**config.mk**
```make
export PLATFORM = asap7
export DESIGN_NAME = gray_conv_arb
export DESIGN_NICKNAME = d
export VERILOG_FILES = /design/src/rtl/gray_conv_arb.sv
export SDC_FILE = /design/constraint.sdc
export NUM_CORES = 1
export LEC_CHECK = 0
export ABC_AREA = 1
export BUFFER_PORTS_ARGS = -buffer_cell BUFx2_ASAP7_75t_R
export CAP_MARGIN = 25
export CORE_MARGIN = 1.2
export CORE_UTILIZATION = 25
export CORNER = TC
export DETAILED_ROUTE_END_ITERATION = 7
export PLACE_DENSITY_LB_ADDON = 0.3
export SLEW_MARGIN = 20
export SYNTH_ARGS = -nofsm -noshare
export SYNTH_HDL_FRONTEND = slang
export SYNTH_SLANG_ARGS = --single-unit
export TNS_END_PERCENT = 30
```
**constraint.sdc**
```tcl
# times in ps, capacitances in fF
create_clock -name clk -period 658 [get_ports clk]
set_clock_uncertainty 10 [all_clocks]
set_input_delay 164.5 -clock clk [delete_from_list [all_inputs] [get_ports clk]]
set_output_delay 164.5 -clock clk [all_outputs]
set_load 2 [all_outputs]
```
**src/rtl/gray_conv_arb.sv**
```systemverilog
// gray_conv_arb: two-requester round-robin arbiter in front of one shared
// binary-to-Gray converter, with a single-entry registered result stage.
//
// Parameters
//   WIDTH  - width of the binary operand and the Gray result
//   CNT_W  - width of the delivered-result counter
//
// Ports
//   clk          - clock, all state updates on the rising edge
//   rst_n        - synchronous active-low reset
//   reqN_valid   - requester N presents an operand (N = 0, 1)
//   reqN_data    - binary operand from requester N
//   reqN_ready   - requester N operand accepted this cycle
//   out_valid    - result register holds a result
//   out_data     - registered Gray code
//   out_src      - requester that owns out_data
//   out_ready    - consumer takes the result this cycle
//   conv_count   - number of results delivered (wraps)
module gray_conv_arb #(
    parameter int unsigned WIDTH = 4,
    parameter int unsigned CNT_W = 8
) (
    input  logic             clk,
    input  logic             rst_n,
    input  logic             req0_valid,
    input  logic [WIDTH-1:0] req0_data,
    output logic             req0_ready,
    input  logic             req1_valid,
    input  logic [WIDTH-1:0] req1_data,
    output logic             req1_ready,
    output logic             out_valid,
    output logic [WIDTH-1:0] out_data,
    output logic             out_src,
    input  logic             out_ready,
    output logic [CNT_W-1:0] conv_count
);

    localparam logic [0:0] EMPTY = 1'b0;
    localparam logic [0:0] FULL  = 1'b1;

    logic [0:0]       state_q, state_d;
    logic             last_grant_q, last_grant_d;
    logic [WIDTH-1:0] out_data_q, out_data_d;
    logic             out_src_q, out_src_d;
    logic [CNT_W-1:0] conv_count_q, conv_count_d;

    logic             grant_sel;
    logic             can_accept;
    logic             xfer;
    logic             handshake;
    logic [WIDTH-1:0] conv_bin;
    logic [WIDTH-1:0] conv_gray;

    assign out_valid  = (state_q == FULL);
    assign out_data   = out_data_q;
    assign out_src    = out_src_q;
    assign conv_count = conv_count_q;

    // The slot can take a new operand when empty, or when the current result
    // leaves this very cycle (full throughput).
    assign can_accept = (state_q == EMPTY) | (out_ready & out_valid);
    assign handshake  = out_valid & out_ready;

    // On a tie the requester that did not win last time gets the slot.
    always_comb begin
        grant_sel = 1'b0;
        if (req0_valid && req1_valid) begin
            grant_sel = ~last_grant_q;
        end else begin
            grant_sel = req1_valid;
        end
    end

    // Readies are forced low while reset is asserted.
    assign req0_ready = rst_n & can_accept & req0_valid & ~grant_sel;
    assign req1_ready = rst_n & can_accept & req1_valid & grant_sel;
    assign xfer       = req0_ready | req1_ready;

    // Single converter shared by both requesters.
    assign conv_bin = grant_sel ? req1_data : req0_data;

    always_comb begin
        conv_gray = '0;
        conv_gray[WIDTH-1] = conv_bin[WIDTH-1];
        for (int i = 0; i < int'(WIDTH) - 1; i++) begin
            conv_gray[i] = conv_bin[i+1] ^ conv_bin[i];
        end
    end

    always_comb begin
        state_d      = state_q;
        last_grant_d = last_grant_q;
        out_data_d   = out_data_q;
        out_src_d    = out_src_q;
        conv_count_d = conv_count_q + {{(CNT_W-1){1'b0}}, handshake};

        case (state_q)
            EMPTY: begin
                if (xfer) begin
                    state_d = FULL;
                end
            end
            FULL: begin
                if (xfer) begin
                    state_d = FULL;
                end else if (out_ready) begin
                    state_d = EMPTY;
                end
            end
            default: state_d = EMPTY;
        endcase

        if (xfer) begin
            out_data_d   = conv_gray;
            out_src_d    = grant_sel;
            last_grant_d = grant_sel;
        end
    end

    always_ff @(posedge clk) begin
        if (!rst_n) begin
            state_q      <= EMPTY;
            last_grant_q <= 1'b1;
            out_data_q   <= '0;
            out_src_q    <= 1'b0;
            conv_count_q <= '0;
        end else begin
            state_q      <= state_d;
            last_grant_q <= last_grant_d;
            out_data_q   <= out_data_d;
            out_src_q    <= out_src_d;
            conv_count_q <= conv_count_d;
        end
    end

endmodule

```
==> results of run 1 <==
[cell families (layout without fill, tap and decap cells)]
logic type,Yosys count,in the layout,share of synthesized area (%)
and+or+nand+nor,42,42,29.8
buffers and inverters,32,63,11.7
AOI/OAI and AO/OA,29,29,24.3
DFF,15,15,34.1
[layer usage]
| layer | track usage (%) | share of wire [%] | routed length, um | vias to the layer above |
|---|---|---|---|---|
| M5 | 1.76 | 6.6 | 15 | 0 |
| M2 | 6.09 | 37 | 84 | 444 |
| M7 | 0 | 0 | 0 | - |
| M4 | 1.92 | 9.6 | 22 | 17 |
| M3 | 6.76 | 46 | 105 | 40 |
| M6 | 0 | 0 | 0 | 0 |
| M1 | - | - | - | 419 |
[synth_stat cells]
master    instances  area [um2]
OAI21x1           6       0.700
INVx2             3       0.175
AND3x1            4       0.350
OA21x2            4       0.408
INVx1            27        1.18
BUFx2             1      0.0729
AO21x1            7       0.612
NOR2x1            9       0.787
INVx3             1      0.0729
DFFHQNx1         15        4.37
AOI21x1          12        1.40
NAND2x1          26        2.27
OR3x1             1      0.0875
NAND3x1           2       0.321
[state kept, by name, indices dropped and copies added (netlist names)]
signal,flops
conv_count,8
out_data,4
last_grant_q,1
out_valid,1
out_src,1
[metrics by stage]
stage | hold WS, ps | setup slack (ps) | area, um2
2_1_floorplan | 46.6 | 236 | 12.8
4_1_cts | 49.1 | 183 | 16.7
3_5_place_dp | 49.9 | 183 | 16.2
3_3_place_gp | 48.5 | 187 | 16.2
5_1_grt | 52.5 | 175 | 16.7
6_report | 48.6 | 183 | 16.7
[power groups by stage]
stage	Combinational, mW	Sequential (mW)	Clock, mW
2_1_floorplan	0.0103	0.0301	0
3_3_place_gp	0.0140	0.0302	0
3_5_place_dp	0.0142	0.0302	0
4_1_cts	0.0142	0.0290	0.0208
5_1_grt	0.0149	0.0291	0.0218
6_report	0.0139	0.0290	0.0201
[worst max path at each step]
stage | start | end | cells past startpoint
floorplan | req0_valid | req0_ready | 3
global route | rst_n | req1_ready | 6
finish | rst_n | req1_ready | 6
global placement | rst_n | req1_ready | 6
detailed placement | rst_n | req1_ready | 6
CTS | rst_n | req1_ready | 6
[worst max-delay path: stages]
cell	delay [ps]
BUFx2	35
OAI21x1	27
INVx1	20
NAND2x1	11
INVx1	16
BUFx2	24
[layout make-up]
cell class                 instances  area, um2  area share (%)
multi-input combinational         71       6.94            41.6
timing repair buffer              28       2.04            12.2
clock buffer                       4      0.423            2.54
inverter                          31       1.43            8.57
sequential                        15       4.37            26.2
tap                               50       1.46            8.75
==> qor.yml, run 1 <==
fin_util_pct: 34.9
clockPowerShare_pct: 31.9
dieArea_um2: 91.4
ant_nets: 0
ff2ff_setup_slack_ps: 418
switching_share_pct: 29.1
r2r_cells: 5
grt_setup_unrepaired: "no"
timing.rr.end: "out_data[2]$_SDFFE_PN0P_"
clk_latency_ps: 44
die_h_um: 9.56
vias: 920
tns_ps: 0
area_delta_synth_final_pct: 30.0
gp_congestion: 0.512
drtPass1Iterations: 3
cts_buffer_depth: 2
cts_hold_buf: 0
grt_usage_pct: 3.38
final_nets: 163
maxCapViolations: 0
peakVddDrop_mv: 0.787
startpoint_type: "primary input"
coreArea_um2: 47.7
power.switching_uw: 18.3
drive_gt1_share_pct: 26.8
fin_crit_sh_pct: 72.2
cp.required_ps: 484
wl_per_cell_um: 1.15
syn_area_um2: 12.8
fmax_ghz: 2.11
seqPwrFrac_pct: 46.0
holdCritStartpoint: "conv_count[2]$_SDFF_PN0_"
p_int_uw: 44.8
avgViaCountPerCell: 4.62
ys_ff_latch: 15
wl_um: 228
syn_inst: 118
grt_pass1_vias: 957
antenna_cells: 0
fin_crit_ps: 475
yosys_warnings: 1
report.final.slew_viol_count: 0
power.density_nw_per_um2: 3790
globalRoute.totalOverflow: 0
first_iter_violations: 3
total_power_uw: 63.1
final_common_cell: "BUFx2"
crit_type: "primary input to primary output"
synth.net_count: 131
leakage_nw: 12.9
maxSlewHeadroom_pct: 72.6
die_w_um: 9.56
hold_path.class: "flop to flop"
cts_resized: 0
grt_max_degree: 12
worstPathArrival_ps: 300
initial_core_util_pct: 26.8
crit_path_end_kind: "primary output"
fillers: 251
min_path_cells: 1
layout_common_cells: "BUFx2, INVx1, NAND2x1"
io_pins: 29
path_max_fanout: 11
cts.sinks: 15
hold_violations: 0
port_buffers: 28
pwr-share-comb_pct: 22.1
synth_cell_types: 14
clockRootBuffer: "BUFx2"
grt_first_pass_wirelength_um: 393
r2r_start: "last_grant_q$_SDFFE_PN1P_"
post-place-cells: 195
remaining_drc_errors: 0
fp-row-count: 25
cts_buffers: 3
cts_tree: "done"
cts_htree_levels: 1
hold_end: "conv_count[2]$_SDFF_PN0_"
setup_viol: 0
fin_cells: 199
ys_seq_area_share_pct: 34.1
hpwl_um: 208
outcome: "finished, final reports clean"
synth_area_per_cell_um2: 0.109
post-cts-setup-buffers: 0
worst_pin_slew_ps: 87.7
path_clk_slew_ps: 29
No activity file was read; power rests on OpenSTA's default activity.
==> run 2, diff against run 1 <==
- clock period: 658 -> 440 ps (I/O delays scaled with it)
==> run 2 against run 1 <==
Clock power up 120%. Power up 72%. Via count up 2.9%. Setup slack worse by 110 ps. Non-clock buffer count unchanged. Global-route usage down 0.13 points. Core utilization up 0.49 points. Sequential cell count unchanged. Cell count unchanged. Die area unchanged. Worst hold slack worse by 0.47 ps.
==> qor.yml, run 2 (same netlist as run 1, synthesis figures left out) <==
outcome: "finished, final reports clean"  # unchanged
post-cts-setup-buffers: 0  # unchanged
p_int_uw: 80.0  # was 44.8 uW
fin_crit_sh_pct: 82.8
worstPathArrival_ps: 245  # was 300 ps
place_ws_ps: 74.4  # was 183 ps
grt_pass1_vias: 967  # was 957
switching_share_pct: 26.2  # was 29.1%
setup_slack_ps: 75.5  # was 183 ps
fp-row-count: 25  # unchanged
area_delta_synth_final_pct: 31.9  # was 30.0%
vias: 947  # was 920
cts.sinks: 15  # unchanged
drive_gt1_share_pct: 26.8  # unchanged
use_m2_pct: 5.64  # was 6.09%
die_h_um: 9.56  # unchanged
cp.required_ps: 320  # was 484 ps
leakage_nw: 13.3  # was 12.9 nW
pwr-share-comb_pct: 19.2  # was 22.1%
hpwl_um: 201  # was 208 um
hold_violations: 0  # unchanged
grt-busiest-layer: "M3"  # unchanged
path_clk_slew_ps: 30  # was 29 ps
startpoint_type: "primary input"  # unchanged
wl_per_cell_um: 1.14  # was 1.15 um
maxSlewHeadroom_pct: 72.1  # was 72.6%
final_nets: 163  # unchanged
antenna_cells: 0  # unchanged
crit_type: "primary input to primary output"  # unchanged
die_w_um: 9.56  # unchanged
first_iter_violations: 1  # was 3
grt_first_pass_wirelength_um: 374  # was 393 um
cts_buffers: 3  # unchanged
maxCapViolations: 0  # unchanged
dieArea_um2: 91.4  # unchanged
cts_buffer_depth: 2  # unchanged
fin_crit_ps: 365
ant_nets: 0  # unchanged
clk_latency_ps: 45  # was 44 ps
use_m3_pct: 6.51  # was 6.76%
cts_hold_buf: 0  # unchanged
power.switching_uw: 28.4  # was 18.3 uW
largest_reg_flops: 8  # unchanged
port_buffers: 28  # unchanged
globalRoute.totalOverflow: 0  # unchanged
setup_viol: 0  # unchanged
initial_core_util_pct: 26.8  # unchanged
cts_htree_levels: 1  # unchanged
avgViaCountPerCell: 4.76  # was 4.62
gp_congestion: 0.510  # was 0.512
grt_setup_unrepaired: "no"  # unchanged
cts_resized: 0  # unchanged
worst_pin_slew_ps: 89.2  # was 87.7 ps
coreArea_um2: 47.7  # unchanged
drtPass1Iterations: 4  # was 3
hold_path.class: "flop to flop"  # unchanged
final_common_cell: "BUFx2"  # unchanged
power.density_nw_per_um2: 6410  # was 3790 nW/um2
io_pins: 29  # unchanged
grt_usage_pct: 3.25  # was 3.38%
report.final.slew_viol_count: 0  # unchanged
peakVddDrop_mv: 1.33  # was 0.787 mV
remaining_drc_errors: 0  # unchanged
cts_tree: "done"  # unchanged
seqPwrFrac_pct: 40.1  # was 46.0%
grtUsagem4_pct: 2.42  # was 1.92%
layout_common_cells: "BUFx2, INVx1, NAND2x1"  # unchanged
clockRootBuffer: "BUFx2"  # unchanged
wl_um: 227  # was 228 um
tns_ps: 0  # unchanged
clockPowerShare_pct: 40.7  # was 31.9%
crit_path_end_kind: "primary output"  # unchanged
grt_max_degree: 12  # unchanged
fmax_ghz: 2.74
path_max_fanout: 11  # unchanged
-- run 2: changes by cell type in the layout (fill, tap and decap cells not counted) --
cell	before	now
BUFx24	0	1
BUFx10	1	0
-- run 2: power groups by stage --
stage               clock (mW)  combinational, mW  sequential, mW
floorplan                    0             0.0154          0.0451
global placement             0             0.0210          0.0451
detailed placement           0             0.0212          0.0452
CTS                     0.0448             0.0212          0.0434
global route            0.0462             0.0222          0.0435
finish                  0.0441             0.0208          0.0434
-- run 2: layout make-up --
class                           instances  area [um2]
Multi-Input combinational cell         71        6.94
Sequential cell                        15        4.37
Inverter                               31        1.43
Tap cell                               50        1.46
Clock buffer                            4       0.656
Fill cell                             255        30.9
Timing Repair Buffer                   28        2.04
-- run 2: path summary, 6_finish.rpt --
check             depth (start not counted)                       end                       from  slack (ps)
setup reg to reg                          5  out_data[2]$_SDFFE_PN0P_  last_grant_q$_SDFFE_PN1P_         203
hold / removal                            1  conv_count[2]$_SDFF_PN0_   conv_count[2]$_SDFF_PN0_          48
setup / recovery                          6                req1_ready                      rst_n          75
hold reg to reg                           1  conv_count[2]$_SDFF_PN0_   conv_count[2]$_SDFF_PN0_          48
-- run 2: per-layer routing --
| layer | routed length [um] | vias to the layer above | share of wire (%) |
|---|---|---|---|
| M1 | - | 419 | - |
| M2 | 84 | 470 | 37 |
| M3 | 103 | 42 | 45 |
| M4 | 25 | 16 | 11 |
| M5 | 13 | 0 | 5.7 |
| M6 | 0 | 0 | 0 |
| M7 | 0 | - | 0 |
-- run 2: critical path: stages --
cell     delay (ps)
BUFx2            35
OAI21x1          26
INVx1            20
NAND2x1          11
INVx1            15
BUFx2            24
-- run 2: through the flow --
stage / util (%) / hold WS (ps) / power [mW] / instances / cell area [um2]
after global routing: 35.4 / 50.2 / 0.112 / 199 / 16.9
final: 35.4 / 48.1 / 0.108 / 199 / 16.9
after floorplan: - / 46.6 / 0.0605 / 118 / 12.8
after global placement: 34.0 / 48.6 / 0.0661 / 195 / 16.2
after detailed placement: 34.0 / 48.9 / 0.0663 / 195 / 16.2
after CTS: 35.4 / 48.5 / 0.109 / 199 / 16.9
==> run 3, diff against run 2 <==
- clock period: 440 -> 310 ps (I/O delays scaled with it)
==> run 3 against run 2 <==
Die area unchanged. Cell count is 2.0% higher. Worst hold slack gained 0.76 ps. Count of clock-buffer cells in the layout is the same. Critical path type is now flop to primary output. Core utilization barely moved. Sequential cell count did not move. Wire length rose by 3.5%. First-iteration DRC count rose to 7.0 times the previous value. Sequential power is 42% higher. Critical path depth is 1 lower.
==> qor.yml, run 3 (same netlist as run 1, synthesis figures left out) <==
outcome: "finished, final reports clean"  # unchanged
fin_crit_sh_pct: 92.3
coreArea_um2: 47.7  # unchanged
holdCritStartpoint: "conv_count[2]$_SDFF_PN0_"  # unchanged
hold_path.class: "flop to flop"  # unchanged
slowest_stage: "DFFHQNx1"  # was BUFx2
fin_crit_ps: 286
drive_gt1_share_pct: 28.8  # was 26.8%
avgViaCountPerCell: 4.75  # was 4.76
cts_buffers: 3  # unchanged
hold_end: "conv_count[2]$_SDFF_PN0_"  # unchanged
ff2ff_setup_slack_ps: 83  # was 203 ps
maxCapViolations: 0  # unchanged
worstPathArrival_ps: 199  # was 245 ps
clockRootBuffer: "BUFx2"  # unchanged
fmax_ghz: 3.50
gp_congestion: 0.510  # about the same
largest_reg_flops: 8  # unchanged
fin_util_pct: 35.4  # about the same
peakVddDrop_mv: 1.16  # was 1.33 mV
cts_hold_buf: 0  # unchanged
layout_common_cells: "BUFx2, INVx1, NAND2x1"  # unchanged
globalRoute.totalOverflow: 0  # unchanged
place_area_um2: 16.5  # was 16.2 um2
setup_viol: 0  # unchanged
port_buffers: 28  # unchanged
crit_path_end_kind: "primary output"  # unchanged
dieArea_um2: 91.4  # unchanged
die_w_um: 9.56  # unchanged
crit_type: "flop to primary output"  # was primary input to primary output
final_area_um2: 16.9  # about the same
path_clk_slew_ps: 27  # was 30 ps
startpoint_type: "flop"  # was primary input
first_iter_violations: 7  # was 1
slowest_delay_ps: 60  # was 35 ps
place_ws_ps: 29.4  # was 74.4 ps
grt_pass1_vias: 959  # was 967
ant_nets: 0  # unchanged
remaining_drc_errors: 0  # unchanged
io_pins: 29  # unchanged
r2r_start: "out_valid$_SDFF_PN0_"  # was last_grant_q$_SDFFE_PN1P_
clk_latency_ps: 43  # was 45 ps
drtPass1Iterations: 2  # was 4
report.final.slew_viol_count: 0  # unchanged
initial_core_util_pct: 26.8  # unchanged
crit_path_frequent_cell: "INVx1"
wl_per_cell_um: 1.16  # was 1.14 um
hpwl_um: 210  # was 201 um
area_delta_synth_final_pct: 31.7  # was 31.9%
power.density_nw_per_um2: 7340  # was 6410 nW/um2
r2r_cells: 7  # was 5
fillers: 254  # was 255
antenna_cells: 0  # unchanged
cts.sinks: 15  # unchanged
cts_buffer_depth: 2  # unchanged
hold_violations: 0  # unchanged
maxSlewHeadroom_pct: 73.0  # was 72.1%
cts_htree_levels: 1  # unchanged
path_max_fanout: 3  # was 11
grt_max_degree: 11  # was 12
cp.required_ps: 223  # was 320 ps
worst_pin_slew_ps: 86.5  # was 89.2 ps
grt_first_pass_wirelength_um: 396  # was 374 um
tns_ps: 0  # unchanged
final_common_cell: "BUFx2"  # unchanged
fp-row-count: 25  # unchanged
grt_setup_unrepaired: "no"  # unchanged
final_nets: 167  # was 163
timing.rr.end: "conv_count[6]$_SDFF_PN0_"  # was out_data[2]$_SDFFE_PN0P_
die_h_um: 9.56  # unchanged
vias: 964  # was 947
crit_path_cell_trace: "OAI21x1 -> INVx1 -> NAND2x1 -> INVx1 -> BUFx2"  # was BUFx2 -> OAI21x1 -> INVx1 -> NAND2x1 -> INVx1 -> BUFx2
cts_tree: "done"  # unchanged
wl_um: 235  # was 227 um
leakage_nw: 13.2  # was 13.3 nW
startpoint: "out_valid$_SDFF_PN0_"  # was rst_n
grt_usage_pct: 3.40  # was 3.25%
min_path_cells: 1  # unchanged
setup_slack_ps: 24.0  # was 75.5 ps
[run 3: cell types whose count changed in the layout (fill, tap and decap cells not counted), sizes merged]
cell  change
BUF       +4
[run 3: worst max path at each step]
stage / endpoint / cells past startpoint / slack [ps]
6_report: req1_ready / 5 / 24
5_1_grt: req1_ready / 5 / 12
4_1_cts: req1_ready / 5 / 8
3_5_place_dp: req1_ready / 6 / 29
3_3_place_gp: req1_ready / 6 / 31
2_1_floorplan: req0_ready / 3 / 62
[run 3: per-layer routing]
metal / vias to the layer above / wire length (um) / track usage [%]
M1: 427 / - / -
M2: 486 / 93 / 6.57
M3: 37 / 110 / 6.58
M4: 14 / 20 / 1.83
M5: 0 / 11 / 1.61
M6: 0 / 0 / 0
M7: - / 0 / 0
[run 3: cell type report]
| type | instances | area [um2] | area share, % |
|---|---|---|---|
| well taps | 50 | 1.46 | 8.64 |
| multi-input cells | 71 | 6.94 | 41.1 |
| clock buffers | 4 | 0.292 | 1.73 |
| inverters | 31 | 1.43 | 8.46 |
| flip-flops and latches | 15 | 4.37 | 25.9 |
| repair buffers | 32 | 2.39 | 14.2 |
[run 3: metrics by stage]
step / power [mW] / hold WS (ps) / instances
finish: 0.124 / 48.9 / 203
global route: 0.129 / 50.4 / 203
CTS: 0.125 / 49.2 / 202
detailed placement: 0.0954 / 49.8 / 198
global placement: 0.0949 / 49.1 / 198
floorplan: 0.0858 / 46.6 / 118
[run 3: critical path: cells and delay by family, from the launching register on]
family                 cells  cell delay (ps)
and+or+nand+nor            1               13
buffers and inverters      3               56
AOI/OAI and AO/OA          1               26
DFF                        1               60
[run 3: power breakdown]
group	switching (mW)	internal (mW)	total (mW)
registers	0.00118	0.0603	0.0615
logic	0.0188	0.0126	0.0313
clock network	0.0181	0.0131	0.0312
[run 3: what timing repair did]
item	4_1_cts	5_1_grt
setup buffers	0	1
endpoints found under the setup margin	0	1
gates resized for setup	0	0
